<file path="src/rtl/fm_sb_pkg.sv">
// Shared types and helpers for the fast-monitoring tap serializer.
package fm_sb_pkg;

  typedef enum logic {
    IDLE = 1'b0,
    SEND = 1'b1
  } fm_tap_state_t;

  localparam int FM_TAP_DROP_CNT_W = 16;

  // Number of OUT_WIDTH words needed to carry one IN_WIDTH record.
  function automatic int fm_tap_words(input int in_w, input int out_w);
    return (in_w + out_w - 1) / out_w;
  endfunction

endpackage

</file>
<file path="src/rtl/fm_tap_serializer_if.sv">
// Tap-side record inputs and spy-buffer word outputs of one fm_tap_serializer.
// Valid/ready: no ready exists in either direction; in_valid is a strobe taken when
// enable=1 and the FIFO has room, and every fm_valid word is consumed downstream.
interface fm_tap_serializer_if #(
  parameter int IN_WIDTH  = 128,
  parameter int OUT_WIDTH = 32
);
  import fm_sb_pkg::*;

  logic                         enable;
  logic                         in_valid;
  logic [IN_WIDTH-1:0]          in_data;
  logic                         fm_valid;
  logic                         fm_sop;
  logic                         fm_eop;
  logic [OUT_WIDTH-1:0]         fm_data;
  logic [FM_TAP_DROP_CNT_W-1:0] drop_cnt;
  logic                         busy;
  fm_tap_state_t                dbg_state;

  modport slave (
    input  enable, in_valid, in_data,
    output fm_valid, fm_sop, fm_eop, fm_data, drop_cnt, busy, dbg_state
  );

  modport master (
    output enable, in_valid, in_data,
    input  fm_valid, fm_sop, fm_eop, fm_data, drop_cnt, busy, dbg_state
  );

endinterface

</file>
<file path="src/rtl/fm_tap_fifo.sv">
// Single-clock record FIFO with full/empty flags; DEPTH must be a power of two.
module fm_tap_fifo #(
  parameter int WIDTH = 128,
  parameter int DEPTH = 8
) (
  input  logic             clk_i,
  input  logic             rst_i,
  input  logic             push_i,
  input  logic [WIDTH-1:0] wr_data_i,
  input  logic             pop_i,
  output logic [WIDTH-1:0] rd_data_o,
  output logic             full_o,
  output logic             empty_o
);

  localparam int AW = $clog2(DEPTH);

  // One extra pointer bit distinguishes full from empty when the indices match.
  logic [AW:0]      wr_ptr_q, rd_ptr_q;
  logic [WIDTH-1:0] mem_q [DEPTH];
  logic             wr_en, rd_en;

  assign empty_o = (wr_ptr_q == rd_ptr_q);
  assign full_o  = (wr_ptr_q[AW] != rd_ptr_q[AW]) &&
                   (wr_ptr_q[AW-1:0] == rd_ptr_q[AW-1:0]);
  assign wr_en   = push_i && !full_o;
  assign rd_en   = pop_i && !empty_o;

  always_ff @(posedge clk_i or posedge rst_i) begin
    if (rst_i) begin
      wr_ptr_q <= '0;
      rd_ptr_q <= '0;
    end else begin
      if (wr_en) wr_ptr_q <= wr_ptr_q + (AW+1)'(1);
      if (rd_en) rd_ptr_q <= rd_ptr_q + (AW+1)'(1);
    end
  end

  always_ff @(posedge clk_i) begin
    if (wr_en) mem_q[wr_ptr_q[AW-1:0]] <= wr_data_i;
  end

  assign rd_data_o = mem_q[rd_ptr_q[AW-1:0]];

endmodule

</file>
<file path="src/rtl/fm_tap_serializer.sv">
// Captures tap records into a FIFO and serializes them LSW-first with sop/eop framing.
// Optional FM_TAP_TIMESTAMP_EN prefixes every record with a captured cycle-count header word.
module fm_tap_serializer
  import fm_sb_pkg::*;
#(
  parameter int IN_WIDTH   = 128,
  parameter int OUT_WIDTH  = 32,
  parameter int FIFO_DEPTH = 8
) (
  input  logic                 clk_hs,
  input  logic                 rst_hs,
  fm_tap_serializer_if.slave   bus
);

  localparam int N  = fm_tap_words(IN_WIDTH, OUT_WIDTH);
  localparam int PW = N * OUT_WIDTH;
`ifdef FM_TAP_TIMESTAMP_EN
  localparam int TSW = 32;
  localparam int NW  = N + 1;
  localparam int FW  = IN_WIDTH + TSW;
`else
  localparam int NW  = N;
  localparam int FW  = IN_WIDTH;
`endif
  localparam int SW = NW * OUT_WIDTH;
  localparam int IW = (NW > 1) ? $clog2(NW) : 1;
  localparam logic [IW-1:0] LAST = IW'(NW - 1);

  logic                         push, pop, full, empty;
  logic [FW-1:0]                wr_data, rd_data;
  logic [SW-1:0]                load_word;
  fm_tap_state_t                state_q, state_d;
  logic [IW-1:0]                idx_q, idx_d;
  logic [SW-1:0]                sh_q, sh_d;
  logic                         valid_q, valid_d, sop_q, sop_d, eop_q, eop_d;
  logic [OUT_WIDTH-1:0]         data_q, data_d;
  logic [FM_TAP_DROP_CNT_W-1:0] drop_cnt_q, drop_cnt_d;

`ifdef FM_TAP_TIMESTAMP_EN
  logic [TSW-1:0] ts_q;

  always_ff @(posedge clk_hs or posedge rst_hs) begin
    if (rst_hs) ts_q <= '0;
    else        ts_q <= ts_q + TSW'(1);
  end

  assign wr_data   = {ts_q, bus.in_data};
  // Header sits in the lowest word so it leaves the shift register first.
  assign load_word = {PW'(rd_data[IN_WIDTH-1:0]), OUT_WIDTH'(rd_data[FW-1:IN_WIDTH])};
`else
  assign wr_data   = bus.in_data;
  assign load_word = SW'(rd_data);
`endif

  // Fullness is sampled before this edge's pop, so a full FIFO never writes through.
  assign push = bus.in_valid && bus.enable && !full;

  fm_tap_fifo #(
    .WIDTH (FW),
    .DEPTH (FIFO_DEPTH)
  ) u_fifo (
    .clk_i     (clk_hs),
    .rst_i     (rst_hs),
    .push_i    (push),
    .wr_data_i (wr_data),
    .pop_i     (pop),
    .rd_data_o (rd_data),
    .full_o    (full),
    .empty_o   (empty)
  );

  always_comb begin
    drop_cnt_d = drop_cnt_q;
    if (bus.in_valid && bus.enable && full && (drop_cnt_q != '1))
      drop_cnt_d = drop_cnt_q + FM_TAP_DROP_CNT_W'(1);
  end

  always_comb begin
    state_d = state_q;
    idx_d   = idx_q;
    sh_d    = sh_q;
    pop     = 1'b0;
    valid_d = 1'b0;
    sop_d   = 1'b0;
    eop_d   = 1'b0;
    data_d  = '0;
    case (state_q)
      IDLE: begin
        if (!empty) begin
          pop     = 1'b1;
          sh_d    = load_word;
          idx_d   = '0;
          state_d = SEND;
        end
      end
      SEND: begin
        valid_d = 1'b1;
        sop_d   = (idx_q == '0);
        eop_d   = (idx_q == LAST);
        data_d  = sh_q[OUT_WIDTH-1:0];
        if (idx_q == LAST) begin
          // Back-to-back records reload here so no idle cycle separates them.
          if (!empty) begin
            pop   = 1'b1;
            sh_d  = load_word;
            idx_d = '0;
          end else begin
            state_d = IDLE;
          end
        end else begin
          sh_d  = sh_q >> OUT_WIDTH;
          idx_d = idx_q + IW'(1);
        end
      end
      default: state_d = IDLE;
    endcase
  end

  always_ff @(posedge clk_hs or posedge rst_hs) begin
    if (rst_hs) begin
      state_q    <= IDLE;
      idx_q      <= '0;
      sh_q       <= '0;
      valid_q    <= 1'b0;
      sop_q      <= 1'b0;
      eop_q      <= 1'b0;
      data_q     <= '0;
      drop_cnt_q <= '0;
    end else begin
      state_q    <= state_d;
      idx_q      <= idx_d;
      sh_q       <= sh_d;
      valid_q    <= valid_d;
      sop_q      <= sop_d;
      eop_q      <= eop_d;
      data_q     <= data_d;
      drop_cnt_q <= drop_cnt_d;
    end
  end

  assign bus.fm_valid  = valid_q;
  assign bus.fm_sop    = sop_q;
  assign bus.fm_eop    = eop_q;
  assign bus.fm_data   = data_q;
  assign bus.drop_cnt  = drop_cnt_q;
  assign bus.busy      = !empty || (state_q == SEND);
  assign bus.dbg_state = state_q;

endmodule

</file>
<file path="src/flat_wrapper.sv">
// flat-port wrapper written by rule: the top's interface ports become plain ports
module fm_tap_serializer_flat import fm_sb_pkg::*;
#(
  parameter int IN_WIDTH   = 128,
  parameter int OUT_WIDTH  = 32,
  parameter int FIFO_DEPTH = 8
)
  (clk_hs, rst_hs, bus_enable, bus_in_valid, bus_in_data, bus_fm_valid, bus_fm_sop, bus_fm_eop, bus_fm_data, bus_drop_cnt, bus_busy, bus_dbg_state);
  fm_tap_serializer_if #(.IN_WIDTH(IN_WIDTH), .OUT_WIDTH(OUT_WIDTH)) bus_i ();
  input  logic clk_hs;
  input  logic rst_hs;
  input wire logic [$bits(bus_i.enable)-1:0] bus_enable;
  input wire logic [$bits(bus_i.in_valid)-1:0] bus_in_valid;
  input wire logic [$bits(bus_i.in_data)-1:0] bus_in_data;
  output wire logic [$bits(bus_i.fm_valid)-1:0] bus_fm_valid;
  output wire logic [$bits(bus_i.fm_sop)-1:0] bus_fm_sop;
  output wire logic [$bits(bus_i.fm_eop)-1:0] bus_fm_eop;
  output wire logic [$bits(bus_i.fm_data)-1:0] bus_fm_data;
  output wire logic [$bits(bus_i.drop_cnt)-1:0] bus_drop_cnt;
  output wire logic [$bits(bus_i.busy)-1:0] bus_busy;
  output wire logic [$bits(bus_i.dbg_state)-1:0] bus_dbg_state;
  assign bus_i.enable = bus_enable;
  assign bus_i.in_valid = bus_in_valid;
  assign bus_i.in_data = bus_in_data;
  assign bus_fm_valid = bus_i.fm_valid;
  assign bus_fm_sop = bus_i.fm_sop;
  assign bus_fm_eop = bus_i.fm_eop;
  assign bus_fm_data = bus_i.fm_data;
  assign bus_drop_cnt = bus_i.drop_cnt;
  assign bus_busy = bus_i.busy;
  assign bus_dbg_state = bus_i.dbg_state;
  fm_tap_serializer #(.IN_WIDTH(IN_WIDTH), .OUT_WIDTH(OUT_WIDTH), .FIFO_DEPTH(FIFO_DEPTH)) u_core (.clk_hs(clk_hs), .rst_hs(rst_hs), .bus(bus_i));
endmodule
</file>
<file path="config.mk">
export PLATFORM = asap7
export DESIGN_NAME = fm_tap_serializer_flat
export DESIGN_NICKNAME = d
export VERILOG_FILES = /design/src/rtl/fm_sb_pkg.sv /design/src/rtl/fm_tap_serializer_if.sv /design/src/rtl/fm_tap_fifo.sv /design/src/rtl/fm_tap_serializer.sv /design/src/flat_wrapper.sv
export SDC_FILE = /design/constraint.sdc
export NUM_CORES = 1
export LEC_CHECK = 0
export BUFFER_PORTS_ARGS = -buffer_cell BUFx4_ASAP7_75t_R
export CAP_MARGIN = 5
export CORE_UTILIZATION = 56
export CORNER = BC
export CTS_CLUSTER_SIZE = 10
export DETAILED_ROUTE_END_ITERATION = 7
export MAX_ROUTING_LAYER = M5
export PLACE_DENSITY = 0.75
export SYNTH_ARGS = -nofsm -noshare
export SYNTH_HDL_FRONTEND = slang
export SYNTH_SLANG_ARGS = --single-unit
</file>
<file path="constraint.sdc">
# times in ps, capacitances in fF
create_clock -name clk_hs -period 510 [get_ports clk_hs]
set_input_delay 51 -clock clk_hs [delete_from_list [all_inputs] [get_ports clk_hs]]
set_output_delay 51 -clock clk_hs [all_outputs]
set_load 2 [all_outputs]
</file>
Yosys cells after proc, flatten, opt, wreduce, memory -nomap -nowiden
Memory sizes are Yosys's and may differ from the RTL's.
Index checks and enable logic that the tools add are counted.
Widths: inputs -> output; s select.

cells by class
  eq/ne operators = 5
  bitwise logic cells = 1
  add/sub/neg operators = 4
  reductions and logical operators = 11
  muxes and demuxes = 17

operators by type and width
  cell                   count
  $mux 128               2
  $pmux 128 s2           1
  $mux 32                1
  $add 16x1->16 const B  1
  $ne 16x16->1 const B   1
  $add 4x1->4 const B    2
  $mux 1                 8
  $logic_and 1x1->1      7
  $eq 4x4->1             1
  $mux 2                 2
  $pmux 1 s2             2
  $pmux 2 s2             1
  $eq 3x3->1             1
  $add 2x1->2 const B    1
  $eq 2x2->1 const B     1
  $logic_not 1->1        2
  $logic_not 2->1        1
  $logic_or 1x1->1       1
  $ne 1x1->1             1
  $not 1->1              1

word-level totals
  flip-flop bits (word level) = 190
  memories = 1
  output and inout bits = 53
  bits in writable memories = 1,024
  bits of input ports = 132
  logic and storage cells = 49

memory list
  memory               depth  bits a word  rd ports  clocked after Yosys merged registers in  write ports  line               text
  u_core.u_fifo.mem_q  8      128          1         0                                        1            fm_tap_fifo.sv:20  logic [WIDTH-1:0] mem_q [DEPTH];

Longest topological paths before layout
Gate-level depths: netlist of run 1.

  word-level depth = 7
  depth in mapped cells = 9

Modules after synthesis
Synthesis of run 1 repeated with hierarchy kept, for this count alone.

second synthesis, totals
  cell total of the unflattened synthesis = 6,620
  area total of the unflattened synthesis = 843.191 sq um

by module, submodules not included
  module             sequential area each (sq um)  instances  area an instance (sq um)  cells an instance
  fm_tap_fifo        301.631                       1          717.482                   5,847
  fm_tap_serializer  68.993                        1          125.709                   773

Least setup slack after synthesis of run 1
No wires, ideal clock.

  path type = register to register
  from = register u_core.u_fifo.wr_ptr_q[2]
  to = memory u_core.u_fifo.mem_q[5][105]
  stages on the path, launching flop included = 10
  path buffers = 4
  data arrival time = 211.3 ps
  setup time = 15.1 ps
  required time = 494.9 ps
  slack = 283.6 ps
  period minus slack after synthesis = 226.4 ps
  cell sequence = DFFASRHQNx1 > BUFx6f > XNOR2x1 > AND4x1 > OR5x1 > BUFx2 > BUFx3 > BUFx3 > NAND2x1 > OA21x2

between the ends
  cells in the longest elaborated chain, start to end = 7

RTL lines
  item                          line                                        text
  start, declared               fm_tap_fifo.sv:19                           logic [AW:0] wr_ptr_q, rd_ptr_q;
  start signal, assigned        fm_tap_fifo.sv:34                           if (wr_en) wr_ptr_q <= wr_ptr_q + (AW+1)'(1);
  $eq 3x3->1                    fm_tap_fifo.sv:25                           (wr_ptr_q[AW-1:0] == rd_ptr_q[AW-1:0]);
  $logic_and 1x1->1             fm_tap_fifo.sv:24                           assign full_o = (wr_ptr_q[AW] != rd_ptr_q[AW]) &&
  $logic_not 1->1               fm_tap_fifo.sv:26, fm_tap_serializer.sv:56
  $logic_and 1x1->1             fm_tap_serializer.sv:56                     assign push = bus.in_valid && bus.enable && !full;
  $logic_and 1x1->1             fm_tap_fifo.sv:26                           assign wr_en = push_i && !full_o;
  $mux 1                        fm_tap_fifo.sv:40                           if (wr_en) mem_q[wr_ptr_q[AW-1:0]] <= wr_data_i;
  $mux 1 (implied by the code)  fm_tap_fifo.sv:40
  end, declared                 fm_tap_fifo.sv:20

Parallel ways exist; a longest one is shown, timed or not.

Worst setup path after layout of run 1
  from = register u_core.u_fifo.rd_ptr_q[0]
  to = output bus_busy

between the ends
  cells in the longest elaborated chain, start to end = 3

RTL lines
  item                    line                      text
  start, declared         fm_tap_fifo.sv:19
  start signal, assigned  fm_tap_fifo.sv:35         if (rd_en) rd_ptr_q <= rd_ptr_q + (AW+1)'(1);
  $eq 4x4->1              fm_tap_fifo.sv:23         assign empty_o = (wr_ptr_q == rd_ptr_q);
  $logic_not 1->1         n/a
  $logic_or 1x1->1        fm_tap_serializer.sv:146  assign bus.busy = !empty || (state_q == SEND);
  end, declared           flat_wrapper.sv:20        output wire logic [$bits(bus_i.busy)-1:0] bus_busy;

No other way between the ends.

==> results.cfg, run 1 <==
[run_status]
outcome = finished with violations
violations = max-slew violations

[floorplanning]
die-area_mm2 = 0.001575
die_width_um = 39.68
die_h_um = 39.68
initial_core_util = 0.5629
core_mm2 = 0.001413
rows = 139
ios = 185

[place]
dp_slack_ps = 148.4
port-buffer-count = 184
hpwlAfterDp_mm = 10.94
place_inst = 6329
routabilityCongestion = 0.6274

[clock_network]
cts_resized = 0
cts.sinks = 1214
ctsHtreeMaxLevel = 4
clk_pin_slew_worst_paths_ps = 9
cts_root_buf = BUFx8
cts_hold_buf = 321
cts_tree = done
post-cts-setup-buffer-count = 0
cts_buffers = 139
insertion_delay_ps = 99
clk_path_buf_depth = 3

[power]
irDropWorstVdd_v = 0.01063
power_mw = 21.28
powerDensity_mw_per_mm2 = 24070
cellLeakagePower_nw = 537.5

[detailed_routing]
first_pass_iters = 4
num_vias = 53660
routedWlPerCell_um = 2.591
wirelength_mm = 17.82
drtAntennaViolNets = 0
drt_iter0_markers = 1391
drc_errors = 0
viasPerCell = 7.802

[synth]
yosysTopAreaCell = DFFHQNx1
avgSynthCellArea_um2 = 0.1335
synth-compound-area-share = 0.2346
synth_warnings = 1
synth_xor_area_frac = 0.005611
async_reset_ff_frac = 0.1565
yosysUniqueCellTypes = 34
synth_simple_gate_area_frac = 0.2104
netlist_area_um2 = 795.2
synth_comb_area_leader = compound AO/OA/AOI/OAI gates
ys_seq_elements = 1214
synth_top_area_share = 0.3755
synth_commonest_cells = 1024 x DFFHQNx1, 996 x NAND2x1, 603 x INVx1, 584 x NOR2x1, 512 x OA211x2
synthCells = 5958
ys_seq_area_frac = 0.4661
synth.area.top_cells = DFFHQNx1 38%, NAND2x1 11%, DFFASRHQNx1 9.1%
synth-main-ff-cell = DFFHQNx1
yosys.area_share.adder = 0
yosysMostFrequentCell = DFFHQNx1

[worst_setup_path]
reg2reg_slack_ps = 127
critPathSlowestCell = OR4x2
cp_cell_sequence = BUFx3 > XOR2x1 > OR4x2 > BUFx6f > OR2x2 > BUFx4
max_stage_delay_ps = 64
critical_path_class = reg2out
crit_path_end_kind = output pin
cp-start-kind = flip-flop
required_ps = 459
critPathArrivalTime_ps = 424
worstPathMaxFanout = 76

[global_route]
grt_overflow_total = 0
global_route.usage.total = 0.1744
grt_max_degree = 140
grt_pass1_vias = 48152
grt_pass1_wl_mm = 26.87

[cells_and_area]
seq_area_um2 = 370.6
n_fill_cell = 7035
fin_cells = 6878
multiInputGateArea_um2 = 358.7
area_growth_pct = 11.19
n_antenna_cell = 0
drive_above_1_share = 0.3499
fin_nets = 6575

[sta]
slew_violations = 95
hold_ws_ps = 6.050
worst_slew_pin_slew_ps = 398.6
rsz0062_at_grt = false
setup_tns_ps = 0
finalCritPeriodShare = 0.9305
max_freq_mhz = 2107
period_minus_slack_ps = 474.5
hold_viol = 0
setup_viol = 0
skew_ps = 15.03
setup_ws_ps = 35.47
max_slew_margin = -0.2455

[hold_path]
hp-class = in2async

[flow_run]
max-cap-violations = 0
[state kept, by name (all words and copies together), names as in the netlist]
| register | cells |
|---|---|
| u_core.bus.fm_valid | 1 |
| u_core.bus.fm_data | 32 |
| u_core.bus.fm_sop | 1 |
| u_core.bus.drop_cnt | 16 |
| u_core.u_fifo.mem_q | 1024 |
| u_core.sh_q | 128 |
| u_core.bus.fm_eop | 1 |
| u_core.u_fifo.wr_ptr_q | 4 |
| u_core.u_fifo.rd_ptr_q | 4 |
| u_core.bus.dbg_state | 1 |
| u_core.idx_q | 2 |
[metrics by stage]
stage | cell area, um2 | util
floorplan | 803.4 | -
CTS | 884.2 | 0.6260
finish | 884.2 | 0.6260
detailed placement | 805.7 | 0.5704
global placement | 805.7 | 0.5704
global route | 884.2 | 0.6260
[report_power, final]
group	total [mW]	switching [mW]	internal, mW	leakage (nW)
Sequential	8.42	1.54	6.88	173
Combinational	8.48	3.76	4.72	313
Clock	4.38	1.63	2.75	52.0
[kinds of logic (layout without fill, tap and decap cells)]
group,after synthesis,in the layout
compound gates,1769,1769
other cells,1,190
simple gates,1881,1881
buf+inv,1066,1449
flops,1214,1214
xor+xnor,27,27
[critical path: cells and delay by family, from the launching register on]
kind / cells / cell delay, ps
simple gates: 2 / 103
xor+xnor: 1 / 27
buf+inv: 3 / 92
flops: 1 / 42
[area by class of cell]
| class | instances | share of cell area |
|---|---|---|
| clock buffer | 216 | 0.05773 |
| clock inverter | 12 | 0.004568 |
| inverter | 604 | 0.02999 |
| multi-input combinational | 3677 | 0.4057 |
| sequential | 1214 | 0.4192 |
| tap | 348 | 0.01148 |
| tie | 190 | 0.009399 |
| timing repair buffer | 617 | 0.06195 |
[per-layer routing]
metal	routed length, um	up-vias	track usage
M1	-	20424	-
M2	6805	29856	0.3190
M3	8908	3010	0.2813
M4	1721	370	0.02770
M5	388	0	0.02398
M6	0	0	-
M7	0	-	-
[layout by cell type, fill, tap and decap left out, types with 2 or more instances in the layout]
master       synthesis  layout
BUFx2              322     394
OR3x1              166     166
OAI21x1             99      99
INVx1              603     602
OR5x2                0       4
AND3x1               4       4
BUFx16f              0     142
XOR2x2               4       4
OA211x2            512     512
DFFHQNx1          1024    1024
BUFx4                0     184
NOR2x1             584     581
AND4x1               2       2
XNOR2x1              6       6
OA21x2             483     483
XNOR2x2             14      14
NAND2x1            996     996
TIEHIx1              1     190
CKINVDCx12           0       7
OR4x1              103     102
XOR2x1               3       3
INVx8                0       2
BUFx3               57      64
AO21x1             241     241
AND5x2               4       5
BUFx6f              57      48
NOR2x2               1       4
DFFASRHQNx1        190     190
OR2x2                4       3
AND2x2               7       7
OR5x1                8       4
AO32x1              32      32
AO21x2             400     400
[worst paths after layout]
path | startpoint | endpoint | cells after the start
max in group asynchronous | rst_hs | u_core.sh_q[70] | 5
worst max register to register | u_core.u_fifo.rd_ptr_q[0] | u_core.sh_q[100] | 6
worst min register to register | u_core.sh_q[18] | u_core.bus.fm_data[18] | 1
worst max-delay path | u_core.u_fifo.rd_ptr_q[0] | bus_busy | 6
min in group clk_hs | bus_in_data[119] | u_core.u_fifo.mem_q[3][119] | 4
worst min-delay path | rst_hs | u_core.bus.fm_sop | 4
(Power assumes the default switching activity.)
==> run 2: changes to the inputs <==
==> constraint.sdc (replaced) <==
# times in ps, capacitances in fF
create_clock -name clk_hs -period 476 [get_ports clk_hs]
set_input_delay 47.6 -clock clk_hs [delete_from_list [all_inputs] [get_ports clk_hs]]
set_output_delay 47.6 -clock clk_hs [all_outputs]
set_load 2 [all_outputs]
==> run 2 against run 1 <==
The run now ends clean. Register-to-register slack lost 35 ps. Total power grew 7.1%. Critical endpoint unchanged. Highest routed layer unchanged. Design area grew 0.42%. Routed wire length shrank 2.6%. Sequential share of layout area shrank 0.17 points. Critical path type unchanged.
==> results.cfg, run 2 (synthesis gave the netlist of run 1 again) <==
[floorplanning]
rows = 139
die_h_um = 39.68
initial_core_util = 0.5629
die-area_mm2 = 0.001575
ios = 185
die_width_um = 39.68
core_mm2 = 0.001413

[place]
port-buffer-count = 184
dp_slack_ps = 119.7
routabilityCongestion = 0.6197
hpwlAfterDp_mm = 10.67

[detailed_routing]
first_pass_iters = 4
routedWlPerCell_um = 2.501
wirelength_mm = 17.36
num_vias = 53547
drt_iter0_markers = 1328
drtAntennaViolNets = 0
viasPerCell = 7.715
drc_errors = 0

[flow_run]
max-cap-violations = 0

[sta]
setup_tns_ps = 0
slew_violations = 0
period_minus_slack_ps = 387.4
finalCritPeriodShare = 0.8140
rsz0062_at_grt = false
skew_ps = 9.736
setup_viol = 0
setup_ws_ps = 88.55
worst_slew_pin_slew_ps = 304.1
max_slew_margin = 0.04977
max_freq_mhz = 2581
hold_viol = 0

[power]
cellLeakagePower_nw = 542.2
irDropWorstVdd_v = 0.01213
powerDensity_mw_per_mm2 = 25670

[cells_and_area]
layout_commonest_cell = DFFHQNx1
largest_reg_flops = 1024
drive_above_1_share = 0.3561
n_antenna_cell = 0
fin_nets = 6657
area_growth_pct = 11.66
layout_common_cells = 1024 x DFFHQNx1, 996 x NAND2x1, 602 x INVx1

[worst_setup_path]
required_ps = 428
max_stage_delay_ps = 84
cp_cell_sequence = XOR2x1 > OR4x2 > BUFx3 > OR2x2 > BUFx4
worstPathMaxFanout = 18
crit_path_end_kind = output pin
critPathSlowestCell = DFFASRHQNx1
cp-start-kind = flip-flop
critical_path_class = reg2out
critPathArrivalTime_ps = 340

[global_route]
grt_pass1_wl_mm = 26.29
grt_max_degree = 103
gr-usage-m2 = 0.3086
m4_usage = 0.02726
global_route.usage.total = 0.1695
use_m3 = 0.2722
busiest_layer = M2
grt_overflow_total = 0
grt_pass1_vias = 48047

[run_status]
outcome = completed

[clock_network]
cts_buffers = 139
cts_root_buf = BUFx8
cts_resized = 0
cts.sinks = 1214
clk_pin_slew_worst_paths_ps = 9
insertion_delay_ps = 94
ctsHtreeMaxLevel = 4
clk_path_buf_depth = 3
cts_tree = done

[hold_path]
hp-class = in2reg
==> run 2: cell types whose count changed in the layout (fill, tap and decap cells not counted), sizes merged <==
cell / delta
BUF: +67
CKINVDC: -7
INV: +3
==> run 2: stage by stage <==
step / hold slack (ps) / instances / total power, mW / util / area (um2)
finish: 8.824 / 6941 / 22.80 / 0.6286 / 887.9
global route: 3.146 / 6941 / 23.40 / 0.6286 / 887.9
CTS: 0.007563 / 6941 / 22.71 / 0.6286 / 887.9
detailed placement: 36.11 / 6339 / 17.95 / 0.5716 / 807.4
global placement: 35.93 / 6339 / 17.88 / 0.5716 / 807.4
floorplan: 34.94 / 6147 / 16.83 / - / 803.4
==> run 2: worst paths after layout <==
kind / from / end / slack [ps] / depth (start not counted)
worst max-delay path: u_core.u_fifo.rd_ptr_q[0] / bus_busy / 89 / 5
worst min-delay path: bus_in_data[44] / u_core.u_fifo.mem_q[5][44] / 9 / 4
worst max register to register: u_core.u_fifo.rd_ptr_q[1] / u_core.u_fifo.mem_q[6][78] / 92 / 8
worst min register to register: u_core.sh_q[30] / u_core.bus.fm_data[30] / 31 / 1
max in group asynchronous: rst_hs / u_core.sh_q[59] / 323 / 6
min in group asynchronous: rst_hs / u_core.bus.fm_sop / 16 / 5
==> run 2: cell type report <==
type                    count  area, um2
tie cells                 190      8.311
repair buffers            699      61.72
well taps                 348      10.15
clock inverters             8      1.648
fillers                  6973      524.7
multi-input cells        3677      358.7
flip-flops and latches   1214      370.6
inverters                 604      26.52
clock buffers             201      50.20
==> run 2: report_power, final <==
group          leakage, nW  internal (mW)  total (mW)  switching, mW
Combinational          319           5.14        9.25           4.11
Clock                 50.5           2.90        4.57           1.67
Sequential             173           7.37        8.98           1.60
Total                  542           15.4        22.8           7.39
==> run 2: what timing repair did <==
item,4_1_cts,5_1_grt
hold buffers,393,0
setup buffers,0,0
hold endpoints to repair,1071,0
endpoints found under the setup margin,0,0
==> run 2: layer usage <==
layer / wire, um / part of all wire / vias up
M1: - / - / 20568
M2: 6596 / 0.38 / 29638
M3: 8655 / 0.50 / 2962
M4: 1655 / 0.095 / 379
M5: 454 / 0.026 / 0
M6: 0 / 0 / 0
M7: 0 / 0 / -
==> run 2: critical path: cells and delay by family, from the launching register on <==
family / cells / cell delay (ps)
buf+inv: 2 / 44
flops: 1 / 84
xor+xnor: 1 / 33
simple gates: 2 / 69
==> run 3: changes to the inputs <==
==> constraint.sdc (replaced) <==
# times in ps, capacitances in fF
create_clock -name clk_hs -period 390 [get_ports clk_hs]
set_input_delay 39 -clock clk_hs [delete_from_list [all_inputs] [get_ports clk_hs]]
set_output_delay 39 -clock clk_hs [all_outputs]
set_load 2 [all_outputs]
==> run 3 against run 2 <==
The flow now finishes with violations (max-slew violations, negative setup slack). Final cell count up 2.5%. Combinational power up 24%. Design area up 1.8%. Setup slack worse by 160 ps. Routed wire length down 0.44%.
==> results.cfg, run 3 (synthesis gave the netlist of run 1 again) <==
[clock_network]
clk_pin_slew_worst_paths_ps = 9
ctsHtreeMaxLevel = 4
insertion_delay_ps = 94
clk_path_buf_depth = 3
cts_tree = done
cts.sinks = 1214
cts_root_buf = BUFx8
cts_buffers = 139

[place]
routabilityCongestion = 0.6308
port-buffer-count = 184
dp_slack_ps = 70.08
hpwlAfterDp_mm = 10.54

[power]
cellLeakagePower_nw = 554.9
power_mw = 28.11
irDropWorstVdd_v = 0.01469
powerDensity_mw_per_mm2 = 31080

[sta]
hold_viol = 0
slew_violations = 33
period_minus_slack_ps = 461.6
finalCritPeriodShare = 1.184
max_slew_margin = -0.09102
hold_ws_ps = 4.318
max_freq_mhz = 2166
setup_ws_ps = -71.60
worst_slew_pin_slew_ps = 349.1
skew_ps = 11.64
setup_viol = 31
rsz0062_at_grt = false

[global_route]
grt_pass1_wl_mm = 26.43
global_route.usage.total = 0.1698
grt_overflow_total = 0
grt_pass1_vias = 49042
grt_max_degree = 259

[detailed_routing]
first_pass_iters = 6
routedWlPerCell_um = 2.430
num_vias = 53902
viasPerCell = 7.577
wirelength_mm = 17.29
drtAntennaViolNets = 0
drc_errors = 0
drt_iter0_markers = 1192

[floorplanning]
die-area_mm2 = 0.001575
ios = 185
rows = 139
core_mm2 = 0.001413
initial_core_util = 0.5629
die_h_um = 39.68
die_width_um = 39.68

[run_status]
outcome = finished with violations
violations = max-slew violations, negative setup slack

[cells_and_area]
post-route-util = 0.6402
n_antenna_cell = 0
fin_nets = 6822
largest_reg_flops = 1024
layout_commonest_cell = DFFHQNx1
layout_common_cells = 1024 x DFFHQNx1, 996 x NAND2x1, 606 x BUFx2
area_growth_pct = 13.72
drive_above_1_share = 0.3726

[worst_setup_path]
worstPathMaxFanout = 143
critPathSlowestCell = OA211x2
max_stage_delay_ps = 67
cpMostUsedCell = BUFx24
cp.depth = 7
critPathArrivalTime_ps = 544
cp-start-kind = flip-flop
reg2reg_slack_ps = -72
rr_worst_depth = 7
crit_family = buffers and inverters
path_buf_inv = 4
required_ps = 472
critical_path_class = reg2reg
crit_path_end_kind = flip-flop
cp_cell_sequence = BUFx3 > BUFx24 > BUFx24 > BUFx24 > OA211x2 > OR3x1 > AO32x1

[flow_run]
max-cap-violations = 0

[hold_path]
hp-class = in2async
run 3: cell types whose count changed in the layout (fill, tap and decap cells not counted), sizes merged:
cell	previous run	this run
CKINVDC	2	7
INV	610	611
BUF	900	1067
run 3: final cells by class:
cell class | instances | area, um2
Timing Repair Buffer | 864 | 76.49
Sequential cell | 1214 | 370.6
Multi-Input combinational cell | 3677 | 358.7
Clock inverter | 14 | 3.864
Inverter | 604 | 26.54
Fill cell | 7005 | 508.3
Tap cell | 348 | 10.15
Clock buffer | 203 | 49.60
Tie cell | 190 | 8.311
run 3: final timing paths:
path                                            from                         to
min in group clk_hs                   bus_in_data[9]  u_core.u_fifo.mem_q[7][9]
setup / recovery           u_core.u_fifo.rd_ptr_q[2]            u_core.sh_q[96]
setup reg to reg           u_core.u_fifo.rd_ptr_q[2]            u_core.sh_q[96]
hold reg to reg                       u_core.sh_q[1]      u_core.bus.fm_data[1]
hold / removal                                rst_hs            u_core.sh_q[57]
max in group asynchronous                     rst_hs       u_core.bus.dbg_state
run 3: per-layer routing:
layer,GRT usage,routed length [um]
M7,-,0
M3,0.2701,8543
M6,-,0
M4,0.03055,1749
M2,0.3099,6559
M5,0.02554,432
run 3: worst reg2reg max path, stage by stage (launching register included):
cell and delay (ps):
DFFASRHQNx1 47, BUFx3 26, BUFx24 24, BUFx24 24
BUFx24 123, OA211x2 164, OR3x1 21, AO32x1 22
run 3: timing repair:
item                                    CTS  global route
cloned                                    0             1
endpoints found under the hold margin  1071             0
hold buffers                            544             0
gates resized for setup                   0             1
setup endpoints to repair                 1            14
setup buffers                             1            10
run 3: power breakdown:
group | internal (mW) | switching (mW)
clock | 3.52 | 2.11
combinational | 6.50 | 5.04
sequential | 9.00 | 1.93
run 3: stage by stage:
stage	setup TNS (ps)	cells	area (um2)
final	-801.2	7114	904.3
after detailed placement	0	6339	808.9
after global placement	0	6339	808.9
after floorplan	0	6147	803.5
after global routing	0	7114	904.3
after CTS	0	7101	902.1
